[src/rtl/dmem_addr_gen.sv]
// dmem_addr_gen: strided address generator behind the DMem lane request arbiter.
// It latches the granted lane's base, stride and length. It then issues one
// address per valid/ready handshake. At the end it pulses the owning lane's
// term input so that the arbiter releases the grant.
// Optional build macro: DMEM_AGEN_WRAP_CHK_EN adds O_Err. With the macro defined,
// an address that would carry out of ADDR_W bits aborts the access.
module dmem_addr_gen #(
  parameter int ADDR_W   = 10,
  parameter int STRIDE_W = 10
) (
  input  logic                clock,
  input  logic                reset,
  input  logic [1:0]          I_GrantNo,
  input  logic [ADDR_W-1:0]   I_Length,
  input  logic [STRIDE_W-1:0] I_Stride,
  input  logic [ADDR_W-1:0]   I_Base_Addr,
  input  logic                I_Ready,
  output logic                O_Vld,
  output logic [ADDR_W-1:0]   O_Addr,
  output logic [1:0]          O_LaneNo,
  output logic                O_Term1,
  output logic                O_Term2,
  output logic                O_Term3,
  output logic                O_Busy
`ifdef DMEM_AGEN_WRAP_CHK_EN
  ,
  output logic                O_Err
`endif
);

  typedef enum logic [1:0] {
    S_IDLE    = 2'd0,
    S_RUN     = 2'd1,
    S_TERM    = 2'd2,
    S_RELEASE = 2'd3
  } state_t;

  state_t              r_state;
  state_t              w_nextState;
  logic [1:0]          r_lane;
  logic [ADDR_W-1:0]   r_curAddr;
  logic [ADDR_W-1:0]   r_stride;
  logic [ADDR_W-1:0]   r_remain;

  logic                w_start;
  logic                w_handshake;
  logic                w_lastBeat;
  logic                w_abort;
  logic [ADDR_W-1:0]   w_strideExt;
  logic [ADDR_W-1:0]   w_nextAddr;

  // The stride is brought to address width once, at latch time. Zero-extension
  // is used because the stride is unsigned. Any bits above ADDR_W are dropped.
  assign w_strideExt = ADDR_W'(I_Stride);

  assign w_start     = (r_state == S_IDLE) && (I_GrantNo != 2'b00);
  assign w_handshake = (r_state == S_RUN) && I_Ready;
  assign w_lastBeat  = (r_remain == ADDR_W'(1));

`ifdef DMEM_AGEN_WRAP_CHK_EN
  logic w_carry;
  logic r_err;

  // The carry out of the address add flags a wrap. A wrap only matters if
  // more beats would follow it.
  assign {w_carry, w_nextAddr} = {1'b0, r_curAddr} + {1'b0, r_stride};
  assign w_abort = w_handshake && w_carry && (r_remain > ADDR_W'(1));

  // The error flag is set by an abort. It stays sticky until the next accepted start.
  always_ff @(posedge clock or negedge reset) begin
    if (!reset) begin
      r_err <= 1'b0;
    end else if (w_start) begin
      r_err <= 1'b0;
    end else if (w_abort) begin
      r_err <= 1'b1;
    end
  end

  assign O_Err = r_err;
`else
  // Without the check, addresses wrap silently modulo 2^ADDR_W.
  assign w_nextAddr = r_curAddr + r_stride;
  assign w_abort    = 1'b0;
`endif

  // State register. An asynchronous reset drops any access in flight, and no
  // term pulse is issued for it.
  always_ff @(posedge clock or negedge reset) begin
    if (!reset) begin
      r_state <= S_IDLE;
    end else begin
      r_state <= w_nextState;
    end
  end

  // Next-state logic. RELEASE waits for the arbiter to drop the old grant, so a
  // stale grant is never taken as a new start.
  always_comb begin
    w_nextState = r_state;
    case (r_state)
      S_IDLE: begin
        if (w_start) begin
          w_nextState = (I_Length == '0) ? S_TERM : S_RUN;
        end
      end
      S_RUN: begin
        if (w_handshake && (w_lastBeat || w_abort)) begin
          w_nextState = S_TERM;
        end
      end
      S_TERM: begin
        w_nextState = S_RELEASE;
      end
      S_RELEASE: begin
        if (I_GrantNo != r_lane) begin
          w_nextState = S_IDLE;
        end
      end
      default: begin
        w_nextState = S_IDLE;
      end
    endcase
  end

  // Access context. Lane, base, stride and length are captured only on the
  // start edge, so later input changes cannot disturb a running access.
  always_ff @(posedge clock or negedge reset) begin
    if (!reset) begin
      r_lane    <= 2'b00;
      r_curAddr <= '0;
      r_stride  <= '0;
      r_remain  <= '0;
    end else if (w_start) begin
      r_lane    <= I_GrantNo;
      r_curAddr <= I_Base_Addr;
      r_stride  <= w_strideExt;
      r_remain  <= I_Length;
    end else if (w_handshake) begin
      r_curAddr <= w_nextAddr;
      r_remain  <= r_remain - ADDR_W'(1);
    end
  end

  // The outputs decode directly from registered state. They are glitch-free,
  // and they fall to zero as soon as reset asserts.
  assign O_Vld    = (r_state == S_RUN);
  assign O_Addr   = O_Vld ? r_curAddr : '0;
  assign O_LaneNo = r_lane;
  assign O_Term1  = (r_state == S_TERM) && (r_lane == 2'b01);
  assign O_Term2  = (r_state == S_TERM) && (r_lane == 2'b10);
  assign O_Term3  = (r_state == S_TERM) && (r_lane == 2'b11);
  assign O_Busy   = (r_state != S_IDLE);

endmodule

[config.mk]
export PLATFORM = ihp-sg13g2
export DESIGN_NAME = dmem_addr_gen
export DESIGN_NICKNAME = d
export VERILOG_FILES = /design/src/rtl/dmem_addr_gen.sv
export SDC_FILE = /design/constraint.sdc
export NUM_CORES = 1
export LEC_CHECK = 0
export ABC_AREA = 1
export BUFFER_PORTS_ARGS = -buffer_cell sg13g2_buf_2
export CAP_MARGIN = 20
export CORE_ASPECT_RATIO = 0.5
export CORE_MARGIN = 25
export CORE_UTILIZATION = 35
export DETAILED_ROUTE_END_ITERATION = 12
export SLEW_MARGIN = 20
export SYNTH_ARGS = -nofsm -noshare
export SYNTH_HDL_FRONTEND = slang
export SYNTH_SLANG_ARGS = --single-unit
[constraint.sdc]
create_clock -name clock -period 1.6 [get_ports clock]
set_clock_uncertainty 0.15 [all_clocks]
set_input_delay 0.08 -clock clock [delete_from_list [all_inputs] [get_ports clock]]
set_output_delay 0.08 -clock clock [all_outputs]
set_load 0.01 [all_outputs]
==> results of run 1 <==
power by group through the flow:
| stage | Combinational, uW | Sequential, uW | Clock (uW) |
|---|---|---|---|
| floorplan | 1330 | 1900 | 0 |
| global placement | 1760 | 1940 | 0 |
| detailed placement | 1790 | 1950 | 0 |
| CTS | 1840 | 1950 | 692 |
| global route | 2110 | 1990 | 724 |
| finish | 1860 | 1950 | 671 |
metal layers:
| layer | GRT usage, % | wire, um |
|---|---|---|
| Metal2 | 12.5 | 4800 |
| Metal3 | 7.48 | 3610 |
| Metal4 | 0 | 178 |
| Metal5 | 0 | 0 |
tightest hold or removal path, stage by stage:
cell	delay, ps
buf_2	70
o21ai_1	90
a21oi_1	60
state kept, by name, summed over array words and instances (netlist names):
register   cells
r_curAddr     10
r_state        2
r_remain      10
O_LaneNo       2
r_stride      10
synth_stat cells:
master | n | share of area, %
a21oi_1 | 17 | 4.1
nand2_1 | 46 | 8.8
nor4_1 | 5 | 1.4
nor3_1 | 5 | 1.2
mux2_1 | 5 | 2.4
nand3b_1 | 1 | 0.34
buf_1 | 4 | 0.77
xnor2_1 | 7 | 2.7
inv_2 | 1 | 0.19
nand2b_1 | 2 | 0.48
nor2_1 | 28 | 5.4
xor2_1 | 3 | 1.2
dfrbpq_1 | 34 | 44
a21o_1 | 3 | 1.0
o21ai_1 | 21 | 5.0
inv_1 | 38 | 5.5
nor2_2 | 4 | 1.2
a22oi_1 | 10 | 2.9
buf_8 | 1 | 0.62
a221oi_1 | 2 | 0.77
nand2_2 | 13 | 3.7
nand3_1 | 18 | 4.3
buf_4 | 2 | 0.77
nor2b_1 | 5 | 1.2
layout make-up:
cell class | instances | share of cell area, %
inverters | 39 | 4.26
multi-input cells | 195 | 36.2
flip-flops and latches | 34 | 33.2
clock buffers | 9 | 4.23
repair buffers | 100 | 21.5
clock inverters | 6 | 0.650
kinds of logic after synthesis:
kind of cell / count (synthesis) / synth area share [%]
xor gates and xnor gates: 10 / 3.84
muxes: 5 / 2.40
DFF: 34 / 44.1
and+or+nand+nor: 127 / 28.1
buffers and inverters: 46 / 7.83
AOI/OAI and AO/OA: 53 / 13.8
metrics by stage:
step           hold WS, ps  worst slack (ps)  cell area (um^2)  util (%)
6_report              13.7               121              5020      47.8
5_1_grt               25.9              7.76              5020      47.8
4_1_cts               2.20              69.4              4990      47.5
3_5_place_dp           110               151              4290      40.8
3_3_place_gp           104               205              4290      40.8
2_1_floorplan         27.0               314              3780         -
timing repair:
| action | in CTS | in global routing |
|---|---|---|
| resized for setup | 0 | 2 |
| hold endpoints to repair | 33 | 0 |
| setup buffers | 0 | 4 |
| setup endpoints to repair | 0 | 9 |
| hold buffers | 28 | 0 |
final timing paths:
kind                         startpoint            to  slack [ps]  depth (start not counted)
max in group asynchronous         reset   r_stride[8]         490                          4
setup reg to reg           r_curAddr[1]  r_curAddr[9]         170                         15
hold reg to reg             r_stride[5]   r_stride[5]         150                          2
hold / removal              I_Length[2]   r_remain[2]          10                          3
setup / recovery           I_GrantNo[1]   r_remain[3]         120                         10
min in group asynchronous         reset   r_stride[1]         370                          2
==> summary.txt, run 1 <==
Detailed routing
  – DRT Pass-1 Iters: 4
  – # DRC: 0
  – WL final: ~8.6 mm
  – Post-DRT Antenna Nets: 0
  – Iter 0 DRT Violations: 103
  – WL/cell: about 22 um
  – Via count: ~2.1k
  – Vias per cell: about 5.5

Worst setup path
  – CP Capture Type: register
  – Most used cell, CP: nand2_1
  – Crit path DAT: 1380 ps
  – Critical Path, Cell by Cell: dlygate4sd3_1, buf_2, inv_1, nand2_1, nand2_1, inv_2, buf_1, nor2_1, a21oi_1, a21o_1
  – Top delay family on crit path: buffers and inverters
  – Crit-path slowest cell: dlygate4sd3_1
  – Crit path buf inv count: 5
  – Critical path startpoint category: primary input
  – Crit path kind: in -> reg
  – Crit-path max FO: 7
  – Critical Path Max Stage Delay: 360 ps
  – WP data required: roughly 1500 ps

Timing
  – Rel. slew slack: approximately nine tenths
  – Tightest Pin Transition: 217 ps
  – Fin Setup TNS: 0 ps
  – Max-fanout violation count: 0
  – Period utilization: roughly 92%
  – RSZ-0062 raised after global routing: no
  – Slew Viols, Final: 0
  – Fmax: 676 MHz
  – Final setup violating endpoints: 0
  – Final min period: approximately 1500 ps
  – Endpoints failing hold: 0

Clocking
  – H-tree depth: 3
  – Clock slew at reported path FFs: approximately 30 ps
  – CTS tree: done
  – Clock Root Buffer: buf_8
  – Total CTS buffers: 9
  – CTS max path bufs: 2
  – Skew-Pair Late Insertion Delay: ~170 ps
  – # clock sinks: 34

Power and ir drop
  – Sw Share: 34.1%
  – Worst IR drop on VDD: 0.0106 V
  – Register share of total power: between 40% and 50%
  – PwrDens: 892 mW/mm^2
  – Psw: 1530 uW
  – PnR Total Power: about 4500 uW
  – Leak: 0.370 uW
  – Combinational share of power: between 40% and 50%
  – Clk network pwr share: around 15%
  – Internal Power: between 2000 and 3000 uW

Cells and area
  – Most frequent cells in the layout: buf_2, nand2_1, inv_1, dfrbpq_1
  – Finished Layout Cells: 383
  – FF+latch area: 0.00167 mm^2
  – Commonest non-fill, non-tap cell in the layout: buf_2
  – Area growth syn-to-layout: 32.9%
  – Layout net count: 414
  – Multi-input gate area: 0.00182 mm^2
  – Share of layout cells above drive strength 1: between 20 and 25%
  – Ant diodes: 0
  – Fillers: ~660

Place
  – IO buf count: 51
  – Placed Cells: about 340
  – Routability cong.: about 0.49
  – DP Wirelength: just under 7 mm

Synth
  – Syn_nets: between 300 and 400
  – Post-Syn Area: between 0.003 and 0.004 mm^2
  – Distinct cells, synth: 24
  – YS warnings: 1
  – Post-Syn Area per Cell: around 14 um^2
  – Yosys reg bits: 34
  – Post-Synthesis Cells: between 200 and 300
  – Post-synthesis sequential area ratio: 44.1%

Global route
  – Initial antenna violation count: 0
  – Final global-route overflow total: 0
  – Largest net degree at the start of global routing: 9
  – Vias in the first global route: ~2.2k
  – Total track usage: under 10%
  – First-pass GRT wire length: approximately 14 mm

Floorplanning
  – Core footprint: between 0.01 and 0.015 mm^2
  – Total die area: 0.0243 mm^2
  – IO Count: 52
  – Die width: roughly 200 um
  – Initial Util: 35.9%
  – Die height: approximately 120 um
  – TAP cells: 0
  – Rows: 19

Flow run
  – Max Cap Viol: 0

Run status
  – Run status: completed

Min path
  – HP Class: in -> reg
No activity file was read; power rests on OpenSTA's default activity.
==> run 2: changes to the inputs <==
--- a/config.mk
+++ b/config.mk
@@ -6,12 +6,13 @@
 export NUM_CORES = 1
 export LEC_CHECK = 0
 export ABC_AREA = 1
-export BUFFER_PORTS_ARGS = -buffer_cell sg13g2_buf_2
 export CAP_MARGIN = 20
 export CORE_ASPECT_RATIO = 0.5
 export CORE_MARGIN = 25
 export CORE_UTILIZATION = 35
 export DETAILED_ROUTE_END_ITERATION = 12
+export DONT_BUFFER_PORTS = 1
+export SKIP_CTS_REPAIR_TIMING = 1
 export SLEW_MARGIN = 20
 export SYNTH_ARGS = -nofsm -noshare
 export SYNTH_HDL_FRONTEND = slang
==> run 2 against run 1 <==
Effect of this change:
- the run now ends with hold timing, fanout limit unresolved
- critical path depth rose by 5
- final area fell by 7.1%
- register-to-register slack barely moved
- largest power group unchanged
- hold slack got worse by 18 ps
==> summary.txt, run 2 (synthesized netlist as in run 1, its figures left out) <==
Timing
  – Fmax: ~700 MHz
  – Final min period: 1430 ps
  – RSZ-0062 raised after global routing: no
  – Slew Viols, Final: 0
  – Final setup violating endpoints: 0
  – Fin Setup TNS: 0 ps
  – Tightest Pin Transition: around 230 ps
  – Rel. slew slack: 90.9%
  – Max-fanout violation count: 1
  – WHS: -4.26 ps
  – Period utilization: ~89%
  – Endpoints failing hold: 1

Global route
  – Largest net degree at the start of global routing: 35
  – First-pass GRT wire length: about 12 mm
  – Vias in the first global route: 1865
  – Initial antenna violation count: 0
  – Final global-route overflow total: 0
  – Total track usage: 4.65%

Power and ir drop
  – Register share of total power: 44.9%
  – Clk network pwr share: about 16%
  – Psw: between 1500 and 2000 uW
  – Internal Power: between 2000 and 3000 uW
  – Sw Share: roughly a third
  – Leak: 0.393 uW
  – Combinational share of power: roughly two fifths
  – PwrDens: just over 900 mW/mm^2
  – Worst IR drop on VDD: between 0.015 and 0.02 V

Detailed routing
  – Vias per cell: about 5.8
  – Iter 0 DRT Violations: between 150 and 200
  – WL final: 8.56 mm
  – Post-DRT Antenna Nets: 0
  – Via count: slightly below 2k
  – # DRC: 0
  – WL/cell: about 26 um
  – DRT Pass-1 Iters: 4

Worst setup path
  – Most used cell, CP: nand2_2
  – Critical Path Max Stage Delay: approximately 200 ps
  – CP Capture Type: register
  – Crit-path max FO: 3
  – Register-to-register setup slack: between 150 and 200 ps
  – Critical Path, Cell by Cell: nand2_2, o21ai_1, nand2_1, nand2_2, nand2_2, nand2_2, nand3_1, nand2_1, nand2_2, nand2_2, nand2_2, nand2_1, nand3_1, nand2_1, nand2_1
  – Crit path kind: reg -> reg
  – Crit path DAT: around 1300 ps
  – WP data required: roughly 1500 ps
  – Crit-path slowest cell: dfrbpq_1
  – Crit path buf inv count: 0
  – Critical path startpoint category: register
  – Top delay family on crit path: simple AND/OR/NAND/NOR gates

Cells and area
  – Area growth syn-to-layout: 23.5%
  – Biggest regs: r_curAddr: 10 flops, r_remain: 10 flops, r_stride: 10 flops
  – Share of layout cells above drive strength 1: around 8.4%
  – Fillers: 657
  – Layout net count: ~370
  – Commonest non-fill, non-tap cell in the layout: nand2_1
  – Most frequent cells in the layout: nand2_1, inv_1, dfrbpq_1, dlygate4sd3_1, nor2_1
  – Ant diodes: 0
  – Post-route design area: 0.00467 mm^2
  – FF+latch area: ~0.0017 mm^2
  – Multi-input gate area: roughly 0.0018 mm^2

Floorplanning
  – TAP cells: 0
  – Core footprint: 0.0105 mm^2
  – Initial Util: 35.9%
  – Die height: 123 um
  – Total die area: ~0.024 mm^2
  – IO Count: 52
  – Die width: 197 um
  – Rows: 19

Place
  – DP Wirelength: approximately 6.4 mm
  – IO buf count: 0
  – Routability cong.: 0.491
  – Placed instance area: between 0.003 and 0.004 mm^2

Min path
  – HP Class: in -> reg

Clocking
  – CTS max path bufs: 2
  – # clock sinks: 34
  – CTS tree: done
  – Clock slew at reported path FFs: about 30 ps
  – Skew-Pair Late Insertion Delay: ~170 ps
  – Clock Root Buffer: buf_8
  – H-tree depth: 3
  – Total CTS buffers: 9

Run status
  – Run status: complete, but fails checks
  – Failing checks: hold timing, fanout limit

Flow run
  – Max Cap Viol: 0
run 2: changes by cell type in the layout (fill, tap and decap cells not counted), sizes merged:
cell	previous run	this run
dlygate4sd3	28	34
buf	81	27
run 2: final cells by class:
type	count	area share (%)
repair buffers	52	15.5
inverters	39	4.59
flip-flops and latches	34	35.7
clock inverters	6	0.700
multi-input cells	195	39.0
clock buffers	9	4.55
run 2: worst paths after layout:
path	from	endpoint	depth (start not counted)
worst max-delay path	r_stride[0]	r_curAddr[9]	15
worst min-delay path	I_GrantNo[1]	r_state[1]	4
worst max register to register	r_stride[0]	r_curAddr[9]	15
worst min register to register	r_remain[7]	r_remain[7]	2
max in group asynchronous	reset	r_stride[9]	2
min in group asynchronous	reset	r_stride[1]	2
run 2: worst register-to-register path: stages (launching register included):
cell and delay, ps:
dfrbpq_1 200, nand2_2 70, o21ai_1 140, nand2_1 90, nand2_2 60, nand2_2 80
nand2_2 40, nand3_1 90, nand2_1 60, nand2_2 60, nand2_2 40, nand2_2 40
nand2_1 30, nand3_1 70, nand2_1 40, nand2_1 50
run 2: power groups by stage:
stage,Clock [uW],Combinational [uW],Sequential (uW)
after detailed placement,0,1640,1960
final,676,1720,1950
after global placement,0,1600,1950
after CTS,688,1650,1950
after global routing,730,1950,1990
after floorplan,0,1330,1900
run 2: metal layers:
| layer | GRT usage, % | wire length, um |
|---|---|---|
| Metal2 | 12.7 | 4900 |
| Metal5 | 0 | 0 |
| Metal3 | 6.64 | 3510 |
| Metal4 | 0 | 147 |
run 2: per-stage QoR:
stage | power, uW | setup slack [ps] | cells | hold slack (ps) | util [%]
6_report | 4350 | 172 | 335 | -4.26 | 44.4
5_1_grt | 4670 | 27.7 | 335 | 9.21 | 44.4
4_1_cts | 4290 | 181 | 300 | -140 | 38.7
3_5_place_dp | 3600 | 189 | 285 | 49.0 | 36.3
3_3_place_gp | 3550 | 232 | 285 | 46.0 | 36.3
2_1_floorplan | 3230 | 314 | 275 | 27.0 | -
==> run 3: changes to the inputs <==
--- a/config.mk
+++ b/config.mk
@@ -10,8 +10,10 @@
 export CORE_ASPECT_RATIO = 0.5
 export CORE_MARGIN = 25
 export CORE_UTILIZATION = 35
+export CTS_BUF_LIST = sg13g2_buf_8
 export DETAILED_ROUTE_END_ITERATION = 12
 export DONT_BUFFER_PORTS = 1
+export REMOVE_ABC_BUFFERS = 1
 export SKIP_CTS_REPAIR_TIMING = 1
 export SLEW_MARGIN = 20
 export SYNTH_ARGS = -nofsm -noshare
==> run 3 against run 2 <==
Effect of this change:
- the flow still finishes with violations (hold timing, fanout limit)
- die area unchanged
- core utilization decreased by 0.50 points
- largest cell class unchanged
- cell count decreased by 1.2%
- first-iteration DRC count decreased by 33%
- register-to-register slack hardly changed
- wire length rose by 0.63%
- count of clock-buffer cells in the layout is the same
==> summary.txt, run 3 (synthesized netlist as in run 1, its figures left out) <==
Timing
  – Rel. slew slack: 90.4%
  – Slew Viols, Final: 0
  – Tightest Pin Transition: 241 ps
  – WHS: -25.8 ps
  – Endpoints failing hold: 2
  – Final WS setup: 176 ps
  – Period utilization: 89.0%
  – Final min period: ~1400 ps
  – RSZ-0062 raised after global routing: no
  – Final setup violating endpoints: 0
  – Max-fanout violation count: 1
  – Fmax: approximately 700 MHz

Floorplanning
  – IO Count: 52
  – TAP cells: 0
  – Initial Util: a little over a third
  – Total die area: between 0.02 and 0.025 mm^2
  – Die height: around 120 um
  – Rows: 19
  – Die width: about 200 um
  – Core footprint: about 0.011 mm^2

Clocking
  – CTS max path bufs: 2
  – Clock Root Buffer: buf_8
  – Total CTS buffers: 9
  – Clock slew at reported path FFs: ~30 ps
  – Skew-Pair Late Insertion Delay: ~170 ps
  – CTS tree: done
  – # clock sinks: 34
  – H-tree depth: 3

Detailed routing
  – Via count: roughly 2.0k
  – # DRC: 0
  – Iter 0 DRT Violations: 103
  – DRT Pass-1 Iters: 4
  – Post-DRT Antenna Nets: 0
  – WL/cell: 26.0 um
  – WL final: about 8.6 mm
  – Vias per cell: between 5 and 6

Worst setup path
  – Top delay family on crit path: simple AND/OR/NAND/NOR gates
  – Critical Path, Cell by Cell: nand2_2, o21ai_1, nand2_1, nand2_2, nand2_2, nand2_2, nand3_1, nand2_1, nand2_2, nand2_2, nand2_2, nand2_1, nand3_1, nand2_1, nand2_1
  – Crit path DAT: about 1300 ps
  – Critical Path Max Stage Delay: between 150 and 200 ps
  – Most used cell, CP: nand2_2
  – Critical path startpoint category: register
  – CP Capture Type: register
  – Crit path kind: reg -> reg
  – Crit path buf inv count: 0
  – Worst Setup SP: r_stride[0]
  – Crit-path slowest cell: dfrbpq_2
  – Worst r2r src: r_stride[0]
  – Crit-path max FO: 3
  – WP data required: 1500 ps

Place
  – IO buf count: 0
  – DP Wirelength: 6.66 mm
  – Routability cong.: roughly 0.5
  – Setup WS pre-CTS: around 160 ps
  – Placed Cells: about 280

Global route
  – Vias in the first global route: around 1.9k
  – Final global-route overflow total: 0
  – Largest net degree at the start of global routing: 35
  – Total track usage: under 10%
  – Initial antenna violation count: 0
  – First-pass GRT wire length: between 10 and 15 mm

Power and ir drop
  – Leak: 0.397 uW
  – Worst IR drop on VDD: around 0.0077 V
  – PwrDens: ~940 mW/mm^2
  – PnR Total Power: ~4400 uW

Cells and area
  – Ant diodes: 0
  – Area growth syn-to-layout: 22.1%
  – Most frequent cells in the layout: nand2_1, inv_1, dfrbpq_1, dlygate4sd3_1, nor2_1
  – Finished Layout Cells: roughly 330
  – Biggest regs: r_curAddr: 10 flops, r_remain: 10 flops, r_stride: 10 flops
  – Layout net count: about 360
  – Commonest non-fill, non-tap cell in the layout: nand2_1
  – Share of layout cells above drive strength 1: a little under a tenth

Flow run
  – Max Cap Viol: 0

Run status
  – Run status: complete, but fails checks
  – Failing checks: hold timing, fanout limit

Min path
  – Worst hold start: I_GrantNo[0]
  – HP Class: in -> reg
[run 3: cell count changes in the layout (fill, tap and decap cells not counted), sizes merged]
cell | previous run | this run
dlygate4sd3 | 34 | 31
buf | 27 | 26
[run 3: stage by stage]
stage               cell area [um^2]  TNS [ps]  utilization (%)  hold slack, ps
finish                          4610         0             43.9           -25.8
global route                    4610         0             43.9            1.49
CTS                             4060         0             38.6            -132
detailed placement              3810         0             36.3            51.2
global placement                3810         0             36.3            47.3
floorplan                       3700     -2190                -            27.0
[run 3: final cells by class]
type / instances / area [um^2]
Fill cell: 654 / 5900
Multi-Input combinational cell: 195 / 1820
Sequential cell: 34 / 1670
Timing Repair Buffer: 48 / 668
Inverter: 39 / 214
Clock buffer: 9 / 212
Clock inverter: 6 / 32.7
[run 3: path summary, 6_finish.rpt]
check                               end  slack (ps)  depth (start not counted)
setup / recovery           r_curAddr[9]         180                         15
hold / removal               r_state[1]         -30                          3
setup reg to reg           r_curAddr[9]         180                         15
hold reg to reg             r_remain[7]         150                          2
max in group asynchronous  r_curAddr[2]         860                          2
min in group asynchronous   r_stride[4]         410                          2
[run 3: worst register-to-register path, stage delays in order (launching register included)]
cell	delay, ps
dfrbpq_2	190
nand2_2	60
o21ai_1	130
nand2_1	100
nand2_2	50
nand2_2	70
nand2_2	40
nand3_1	90
nand2_1	70
nand2_2	60
nand2_2	40
nand2_2	40
nand2_1	30
nand3_1	80
nand2_1	60
nand2_1	50
[run 3: power by group]
group | switching, uW | total (uW) | internal, uW
clock | 252 | 676 | 424
combinational | 1040 | 1720 | 679
sequential | 218 | 1960 | 1740
total | 1510 | 4360 | 2850
[run 3: metal layers]
layer | wire length [um] | GRT usage, % | vias to the layer above
Metal1 | - | - | 1032
Metal2 | 4760 | 11.8 | 888
Metal3 | 3640 | 7.37 | 51
Metal4 | 210 | 0 | 0
Metal5 | 0 | 0 | -
